<file path="src/rtl/cmp_pkg.sv">
// Shared types and constants for the comparator event monitor.
// Flag vectors are always packed {gt, eq, lt}.
package cmp_pkg;

  typedef enum logic [1:0] {
    IDLE   = 2'd0,
    ARMING = 2'd1,
    ALARM  = 2'd2,
    DISARM = 2'd3
  } state_t;

  localparam int RUN_W = 4;

  localparam int FLAG_GT = 2;
  localparam int FLAG_EQ = 1;
  localparam int FLAG_LT = 0;

  function automatic logic is_onehot(input logic [2:0] flags);
    return (flags == 3'b100) || (flags == 3'b010) || (flags == 3'b001);
  endfunction

endpackage

</file>
<file path="src/rtl/cmp_event_monitor_sat_counter.sv">
// Saturating up-counter with synchronous reset and clear.
// Priority: rst, then clr, then inc.
module sat_counter #(
  parameter int W = 8
) (
  input  logic         clk,
  input  logic         rst,
  input  logic         clr,
  input  logic         inc,
  output logic [W-1:0] count
);

  always_ff @(posedge clk) begin
    if (rst || clr) begin
      count <= '0;
    end else if (inc && (count != {W{1'b1}})) begin
      count <= count + W'(1);
    end
  end

endmodule

</file>
<file path="src/rtl/cmp_event_monitor.sv">
// Debounced threshold monitor fed by a magnitude comparator's result flags.
// Alarm sets after SET_LEN consecutive "greater" samples, clears after CLR_LEN "less".
//
// state  | meaning
// IDLE   | alarm low, no greater-run in progress
// ARMING | alarm low, counting consecutive greater samples
// ALARM  | alarm high, no less-run in progress
// DISARM | alarm high, counting consecutive less samples
module cmp_event_monitor
  import cmp_pkg::*;
#(
  parameter int SET_LEN = 3,
  parameter int CLR_LEN = 2,
  parameter int CNT_W   = 8
) (
  input  logic             clk,
  input  logic             rst,
  input  logic             in_valid,
  input  logic             a_g_b,
  input  logic             a_e_b,
  input  logic             a_l_b,
  input  logic             clear,
  output logic             alarm,
  output logic             set_pulse,
  output logic             clr_pulse,
  output logic [CNT_W-1:0] gt_count,
  output logic [CNT_W-1:0] eq_count,
  output logic [CNT_W-1:0] lt_count,
  output logic             flag_err
);

  localparam logic [RUN_W-1:0] SET_RUN = RUN_W'(SET_LEN);
  localparam logic [RUN_W-1:0] CLR_RUN = RUN_W'(CLR_LEN);

  logic [2:0]       flags;
  logic             legal;
  logic             is_gt, is_lt;
  state_t           state_q, state_d;
  logic [RUN_W-1:0] run_q, run_d, run_inc;

  assign flags   = {a_g_b, a_e_b, a_l_b};
  assign legal   = in_valid && is_onehot(flags);
  assign is_gt   = legal && flags[FLAG_GT];
  assign is_lt   = legal && flags[FLAG_LT];
  assign run_inc = run_q + RUN_W'(1);

  always_ff @(posedge clk) begin
    if (rst) begin
      state_q   <= IDLE;
      run_q     <= '0;
      alarm     <= 1'b0;
      set_pulse <= 1'b0;
      clr_pulse <= 1'b0;
    end else begin
      state_q   <= state_d;
      run_q     <= run_d;
      alarm     <= (state_d == ALARM) || (state_d == DISARM);
      set_pulse <= (state_d == ALARM) && ((state_q == IDLE) || (state_q == ARMING));
      clr_pulse <= (state_d == IDLE) && ((state_q == ALARM) || (state_q == DISARM));
    end
  end

  // Only legal samples move the FSM; invalid strobes and malformed flags hold the run.
  always_comb begin
    state_d = state_q;
    run_d   = run_q;
    if (legal) begin
      case (state_q)
        IDLE: begin
          if (is_gt) begin
            run_d   = RUN_W'(1);
            state_d = (SET_LEN == 1) ? ALARM : ARMING;
          end
        end
        ARMING: begin
          if (is_gt) begin
            run_d = run_inc;
            if (run_inc == SET_RUN) state_d = ALARM;
          end else begin
            run_d   = '0;
            state_d = IDLE;
          end
        end
        ALARM: begin
          if (is_lt) begin
            run_d   = RUN_W'(1);
            state_d = (CLR_LEN == 1) ? IDLE : DISARM;
          end
        end
        DISARM: begin
          if (is_lt) begin
            run_d = run_inc;
            if (run_inc == CLR_RUN) state_d = IDLE;
          end else begin
            run_d   = '0;
            state_d = ALARM;
          end
        end
        default: begin
          run_d   = '0;
          state_d = IDLE;
        end
      endcase
    end
  end

  // clear beats a coincident malformed sample, so the error flag reads back 0.
  always_ff @(posedge clk) begin
    if (rst || clear) begin
      flag_err <= 1'b0;
    end else if (in_valid && !is_onehot(flags)) begin
      flag_err <= 1'b1;
    end
  end

  sat_counter #(.W(CNT_W)) u_gt_cnt (
    .clk   (clk),
    .rst   (rst),
    .clr   (clear),
    .inc   (is_gt),
    .count (gt_count)
  );

  sat_counter #(.W(CNT_W)) u_eq_cnt (
    .clk   (clk),
    .rst   (rst),
    .clr   (clear),
    .inc   (legal && flags[FLAG_EQ]),
    .count (eq_count)
  );

  sat_counter #(.W(CNT_W)) u_lt_cnt (
    .clk   (clk),
    .rst   (rst),
    .clr   (clear),
    .inc   (is_lt),
    .count (lt_count)
  );

endmodule

</file>
<file path="config.mk">
export PLATFORM = ihp-sg13g2
export DESIGN_NAME = cmp_event_monitor
export DESIGN_NICKNAME = d
export VERILOG_FILES = /design/src/rtl/cmp_pkg.sv /design/src/rtl/cmp_event_monitor_sat_counter.sv /design/src/rtl/cmp_event_monitor.sv
export SDC_FILE = /design/constraint.sdc
export NUM_CORES = 1
export LEC_CHECK = 0
export BUFFER_PORTS_ARGS = -buffer_cell sg13g2_buf_1
export CORE_UTILIZATION = 45
export CTS_CLUSTER_DIAMETER = 60
export CTS_CLUSTER_SIZE = 4
export DETAILED_ROUTE_END_ITERATION = 8
export PLACE_DENSITY = 0.79
export SYNTH_ARGS = -nofsm -noshare
export SYNTH_HDL_FRONTEND = slang
export SYNTH_SLANG_ARGS = --single-unit
</file>
<file path="constraint.sdc">
create_clock -name clk -period 1.06 [get_ports clk]
set_input_delay 0.159 -clock clk [delete_from_list [all_inputs] [get_ports clk]]
set_output_delay 0.159 -clock clk [all_outputs]
set_load 0.02 [all_outputs]
</file>
* After elaboration in Yosys (flattened, before gate mapping)
Cells that the tools add are included.
** Word-level totals
- Register bits :: 34
- Input port bits :: 7
- Output and inout bits :: 28
** Cells by class
- $add $sub $neg :: 4
- Equal/unequal tests :: 15
- Multiplexer cells :: 13
- Reductions and logical operators :: 20
** Operators by type and width (number)
- 8-bit by 1-bit adder with 8-bit output (second input constant) :: 3
- 8-bit inequality test (second input constant) :: 3
- 4-bit two-way mux :: 4
- 4-bit case mux with 4 select lines :: 1
- 2-bit two-way mux :: 7
- 1-bit logical AND :: 10
- 2-bit == test (second input constant) :: 4
- 4-bit by 2-bit == test with 1-bit output (second input constant) :: 2
- 2-bit case mux with 4 select lines :: 1
- 1-bit logical OR :: 6
- 4-bit by 1-bit adder with 4-bit output (second input constant) :: 1
- 2-bit logical NOT :: 2
- 2-bit by 1-bit inequality test with 1-bit output (second input constant) :: 2
- 3-bit by 1-bit == test with 1-bit output (second input constant) :: 1
- 3-bit by 2-bit == test with 1-bit output (second input constant) :: 1
- 3-bit == test (second input constant) :: 1
- 3-bit AND reduction :: 1
- 2-bit by 1-bit == test with 1-bit output (second input constant) :: 1
- 1-bit logical NOT :: 1

* Depth between registers and ports, before layout
Gate-level depths: netlist (run 1).
- Word-level depth :: 10
- Mapped depth :: 5

* Cells and area by module
Synthesis (run 1) repeated with hierarchy kept, for this count alone.
** Second synthesis, totals
- Cell total of the unflattened synthesis :: 213
- Area total of the unflattened synthesis :: 3358.4 um^2
** Modules (own cells, without submodules)
- sat_counter :: instances 3, cells an instance 48, area each 785.6 um^2, sequential area each 391.9 um^2
- cmp_event_monitor :: instances 1, cells an instance 69, area each 1001.5 um^2, sequential area each 440.9 um^2

* Worst setup path after synthesis (run 1)
OpenSTA, ideal clock, no wires.
- Path kind :: reg2reg
- Start :: reg u_gt_cnt.count[2]
- End :: reg u_gt_cnt.count[2]
- Setup time :: 122 ps
- Arrival time :: 853 ps
- Required time :: 938 ps
- Setup slack :: 85 ps
- Stages on the path, launching flop included :: 6
- Period minus slack after synthesis :: 975 ps
- Cell sequence :: dfrbpq_1 and3_1 nand4_1 and2_1 xnor2_1 nor2_1
** Between the ends
- Longest elaborated chain between the ends :: 2
- Elaborated cells on any way between the ends :: 3
- Classes of those cells :: 1 x add/sub; 1 x eq/ne; 1 x reduce/logical
** RTL lines
- from (decl) :: RTL line cmp_event_monitor_sat_counter.sv:10 : output logic [W-1:0] count
- from (signal assigned) :: RTL line cmp_event_monitor_sat_counter.sv:17 : count <= count + W'(1);
- parallel branches: the longest is 2 deep, another holds 8-bit by 1-bit adder with 8-bit output
Parallel ways; which one is timed is not known.
A chain may end at the register's enable or synchronous reset.

* Worst setup path in the final report (run 1)
- Start :: reg u_lt_cnt.count[2]
- End :: reg u_lt_cnt.count[1]
** Between the ends
- Longest elaborated chain between the ends :: 2
** RTL lines
- from (decl) :: RTL line cmp_event_monitor_sat_counter.sv:10
- from (signal assigned) :: RTL line cmp_event_monitor_sat_counter.sv:17
- 8-bit inequality test :: RTL line cmp_event_monitor_sat_counter.sv:16 : end else if (inc && (count != {W{1'b1}})) begin
- 1-bit logical AND :: RTL line cmp_event_monitor_sat_counter.sv:16
Every way passes these cells.

==> flow_summary.toml, run 1 <==
[setup_path]
cp-end-kind = "register"
critPathMaxStageDelay_ns = 0.21
worst_setup_path_start_kind = "register"
worstPathCellList = "and4_1 -> nand4_1 -> nand3_1 -> xor2_1 -> nor2_1"
crit_slowest_cell = "dfrbpq_2"
arrival_ns = 1.10
worstSetupPathType = "reg -> reg"
cp_max_fo = 4
cp_data_required_time_ns = 1.17

[global_route]
antenna_found_initial = 0
overflow = 0
grt_pass1_vias = 1654
grt_usage = 0.0641
grt_max_degree = 9
grt_pass1_wl_um = 10000

[placed_design]
dp_hpwl_um = 4650
place_ws_ns = -0.0726
io_buffer_count = 34
place_congestion = 0.474
dpl_cell_area_um2 = 3840

[route]
dr_wl_metal3_um = 2510
vias = 1603
post_drt_via_cell_ratio = 5.33
wl_um = 5910
drc = 0
first_pass_iters = 4
metal2Wirelength_um = 3220
drtIter0Drc = 90
wl_metal4_um = 183
ant_nets = 0
drt-wirelength-per-cell_um = 19.6

[clock_network]
tritoncts = "done"
numCtsBuffers = 9
clk_pin_slew_ns = 0.04
postCtsSetupBuffers = 0
cts_root_buffer = "buf_4"
clkSinkCount = 33
cts_max_path_buffers = 2
cts_htree_levels = 3
insertion_delay_ns = 0.22

[floorplan]
io_pins = 35
core_area_um2 = 6630
dieArea_um2 = 14100
num_rows = 21
die_h_um = 119
die_w_um = 119
tap_cells = 0
initial_core_util = 0.477

[hold_path]
hp-class = "in -> reg"

[timing]
rsz0062_at_grt = "no"
min_period_over_period = 0.930
maxSlewViolCount = 0
tightest_slew_ns = 0.260
skew_ns = 0.00198
hold_viol_final = 0
finalCriticalPeriod_ns = 0.986
relSlewSlack = 0.896
drv_fanout = 0
setup_violations = 0
finalWorstSetupSlack_ns = 0.0744
max_freq_mhz = 1010

[yosys]
netlist_area_um2 = 3160
ys.flop_type = "dfrbpq_1"
synthTopCellsByArea = "dfrbpq_1 51%, a21oi_1 5.7%, nor2_1 5.3%"
yosys-top-cells-count = "33 x dfrbpq_1, 23 x nor2_1, 20 x a21oi_1"
synth_cell_types = 29
synth_top_area_share = 0.511
yosysTopAreaCell = "dfrbpq_1"
ys_ff_latch = 33
synth-seq-area-share = 0.511
synthCells = 193
yosysWarnings = 1
synthMostInstantiatedCell = "dfrbpq_1"
synth_area_per_cell_um2 = 16.4

[power]
power_leakage_nw = 176
p_sw_frac = 0.157
power_frac_seq = 0.696
pwr-share-clk = 0.265
switchingPower_mw = 0.381
intPower_mw = 2.05
powerDensity_nw_per_um2 = 605
finalPower_mw = 2.43
power_frac_comb = 0.039
ir_drop_mv = 3.38

[layout]
design_area_um2 = 4020
fillers = 366
antenna_cells = 0
final_nets = 303
area_growth_pct = 27.3
drive_gt1_frac = 0.0698

[outcome]
status = "completed"

[run]
drv_cap = 0
-- timing repair --
item                       in CTS  in global routing
gates resized for setup         0                  2
hold buffers                    0                  0
setup endpoints to repair       0                  6
-- stage by stage --
step / hold slack (ns) / setup TNS (ns) / utilization / cells
after floorplan: 0.215 / 0 / - / 225
after global placement: 0.274 / -0.0421 / 0.579 / 285
after detailed placement: 0.280 / -0.284 / 0.579 / 285
after CTS: 0.152 / 0 / 0.605 / 301
after global routing: 0.154 / 0 / 0.607 / 301
final: 0.164 / 0 / 0.607 / 301
-- cells by family (layout without fill, tap and decap cells) --
family	count (synthesis)	in the layout	share of synthesized area
buffers and inverters	11	87	0.0207
xor gates and xnor gates	9	9	0.0413
and+or+nand+nor	105	105	0.323
AOI/OAI and AO/OA	34	34	0.102
DFF	33	33	0.511
other	1	33	0.00230
-- per-layer routing --
layer,vias up,global-route usage,share of wire
Metal2,681,0.170,0.54
Metal3,35,0.0936,0.42
Metal4,2,0.00201,0.031
Metal5,-,0,0
Metal1,885,-,-
-- path summary, 6_finish.rpt --
path | from | endpoint | slack, ns | depth (start not counted)
setup / recovery | u_lt_cnt.count[2]$_SDFFE_PP0P_ | u_lt_cnt.count[1]$_SDFFE_PP0P_ | 0.07 | 5
hold reg to reg | flag_err$_SDFFE_PP0P_ | flag_err$_SDFFE_PP0P_ | 0.29 | 2
hold / removal | in_valid | flag_err$_SDFFE_PP0P_ | 0.16 | 3
setup reg to reg | u_lt_cnt.count[2]$_SDFFE_PP0P_ | u_lt_cnt.count[1]$_SDFFE_PP0P_ | 0.07 | 5
-- power by group through the flow --
stage                     clock (mW)  sequential, mW  combinational [mW]
after global routing           0.732            1.69               0.109
after CTS                      0.671            1.69              0.0937
after global placement             0            1.71              0.0904
final                          0.644            1.69              0.0960
after floorplan                    0            1.71              0.0518
after detailed placement           0            1.71              0.0926
-- critical path, delay by kind of cell, from the launching register on --
kind / cells / cell delay [ns]
xor+xnor: 1 / 0.12
flops: 1 / 0.21
simple gates: 4 / 0.54
-- area by class of cell --
cell class,instances,area (um^2),area share
clock buffers,9,131,0.0325
tie cells,33,240,0.0595
inverters,8,43.5,0.0108
multi-input cells,148,1480,0.369
flip-flops and latches,33,1620,0.402
clock inverters,7,38.1,0.00947
repair buffers,63,470,0.117
-- flip-flops by register name, summed over array words and instances, names as in the netlist --
name	flops
u_eq_cnt.count	8
u_gt_cnt.count	8
u_lt_cnt.count	8
run_q	4
state_q	2
clr_pulse	1
flag_err	1
set_pulse	1
-- cells in the final DEF, fill, tap and decap left out, types with 2 or more instances in the layout --
master | netlist | layout
nor2_2 | 2 | 2
nand4_1 | 9 | 9
a22oi_1 | 2 | 2
xnor2_1 | 3 | 3
and3_1 | 5 | 5
tiehi | 1 | 33
buf_2 | 0 | 3
dfrbpq_1 | 33 | 32
buf_1 | 3 | 59
nor2b_1 | 4 | 4
nor4_2 | 2 | 3
nand3_1 | 8 | 8
nand2_1 | 10 | 10
nor3_1 | 10 | 10
xor2_1 | 6 | 6
inv_1 | 8 | 15
nand2b_1 | 6 | 6
buf_4 | 0 | 10
and4_1 | 4 | 4
and2_1 | 9 | 9
or4_1 | 2 | 2
nor2_1 | 23 | 23
or2_1 | 3 | 3
nand3b_1 | 4 | 4
a21oi_1 | 20 | 20
o21ai_1 | 10 | 10
No activity file was read; power rests on OpenSTA's default activity.
==> run 2, diff against run 1 <==
Settings changed: CORE_MARGIN from default to 25.
==> run 2 against run 1 <==
  * Design area grew 0.32%
  * Register-to-register slack about the same
  * Critical path type unchanged
  * Fmax is 1.5% higher
==> flow_summary.toml, run 2 (same netlist as run 1, synthesis figures left out) <==
[outcome]
status = "completed"

[power]
ir_drop_mv = 2.77
finalPower_mw = 2.43
pwr-share-clk = 0.263
power_frac_comb = 0.039
powerDensity_nw_per_um2 = 601
p_sw_frac = 0.154
switchingPower_mw = 0.374
power_leakage_nw = 170
power_frac_seq = 0.698
intPower_mw = 2.05

[floorplan]
dieArea_um2 = 17900
initial_core_util = 0.479
core_area_um2 = 6590
die_h_um = 134
io_pins = 35
num_rows = 21
tap_cells = 0
die_w_um = 134

[route]
drtIter0Drc = 87
ant_nets = 0
post_drt_via_cell_ratio = 5.28
first_pass_iters = 4
drc = 0
drt-wirelength-per-cell_um = 20.2
metal2Wirelength_um = 3270
wl_metal4_um = 53
dr_wl_metal3_um = 2770
vias = 1588
wl_um = 6090

[global_route]
antenna_found_initial = 0
grt_usage = 0.0487
overflow = 0
grt_pass1_vias = 1581
grt_pass1_wl_um = 9610
grt_max_degree = 9

[clock_network]
tritoncts = "done"
clkSinkCount = 33
holdBufCountCts = 0
cts_root_buffer = "buf_4"
clk_pin_slew_ns = 0.04
cts_htree_levels = 3
numCtsBuffers = 9
cts_max_path_buffers = 2
insertion_delay_ns = 0.22

[setup_path]
cp_max_fo = 4
cp_data_required_time_ns = 1.14
worst_setup_path_start_kind = "register"
worstSetupPathType = "reg -> reg"
cp-end-kind = "register"
arrival_ns = 1.05
reg2reg_slack_ns = 0.09

[placed_design]
place_congestion = 0.487
placed_cells = 281
place_ws_ns = -0.0861
dp_hpwl_um = 4860
io_buffer_count = 34
dpl_cell_area_um2 = 3820

[timing]
rsz0062_at_grt = "no"
skew_ns = 0.00363
finalWorstSetupSlack_ns = 0.0886
maxSlewViolCount = 0
min_period_over_period = 0.916
finalCriticalPeriod_ns = 0.971
tightest_slew_ns = 0.224
max_freq_mhz = 1030
relSlewSlack = 0.911
setup_violations = 0
drv_fanout = 0
hold_viol_final = 0

[layout]
fillers = 377
final_common_cell = "buf_1"
antenna_cells = 0
reg.largest.list = "u_eq_cnt.count: 8 flops, u_gt_cnt.count: 8 flops, u_lt_cnt.count: 8 flops"
final_nets = 303
utilization = 0.612
design_area_um2 = 4040
area_growth_pct = 27.7
drive_gt1_frac = 0.0797
final_cell_mix = "59 x buf_1, 33 x tiehi, 30 x dfrbpq_1"
fin_cells = 301

[run]
drv_cap = 0

[hold_path]
hp-class = "in -> reg"
run 2: critical path, cell delays in order, from the launching register on:
cell and delay (ns):
dfrbpq_1 0.22, and3_1 0.19, nand4_1 0.10, buf_2 0.11
and4_1 0.09, nor3_1 0.12
run 2: through the flow:
step	hold slack, ns	setup TNS [ns]
after floorplan	0.215	0
after global placement	0.291	-0.340
after detailed placement	0.291	-0.610
after CTS	0.146	0
after global routing	0.149	0
final	0.159	0
run 2: power by group through the flow:
| stage | logic (mW) | registers, mW | clock network, mW |
|---|---|---|---|
| floorplan | 0.0518 | 1.71 | 0 |
| global placement | 0.0913 | 1.71 | 0 |
| detailed placement | 0.0928 | 1.71 | 0 |
| CTS | 0.0931 | 1.69 | 0.658 |
| global route | 0.108 | 1.69 | 0.717 |
| finish | 0.0942 | 1.69 | 0.639 |
run 2: what timing repair did:
action | in CTS | in global routing
gates resized for setup | 0 | 5
endpoints found under the setup margin | 0 | 9
endpoints found under the hold margin | 0 | 0
setup buffers | 0 | 4
run 2: area by class of cell:
class                           count  area, um^2  area share
Clock buffer                        9         131      0.0324
Timing Repair Buffer               63         475       0.118
Inverter                            8        43.5      0.0108
Multi-Input combinational cell    148        1490       0.368
Tie cell                           33         240      0.0594
Sequential cell                    33        1620       0.402
Clock inverter                      7        38.1     0.00944
run 2: layer usage:
layer | GRT usage | share of wire | vias to the layer above
Metal1 | - | - | 883
Metal2 | 0.121 | 0.54 | 689
Metal3 | 0.0783 | 0.45 | 16
Metal4 | 0 | 0.0087 | 0
Metal5 | 0 | 0 | -
run 2: worst paths after layout:
kind	cells past startpoint	endpoint	start
setup / recovery	5	u_gt_cnt.count[4]$_SDFFE_PP0P_	u_gt_cnt.count[3]$_SDFFE_PP0P_
hold / removal	2	state_q[1]$_SDFF_PP0_	rst
setup reg to reg	5	u_gt_cnt.count[4]$_SDFFE_PP0P_	u_gt_cnt.count[3]$_SDFFE_PP0P_
hold reg to reg	2	u_eq_cnt.count[3]$_SDFFE_PP0P_	u_eq_cnt.count[3]$_SDFFE_PP0P_
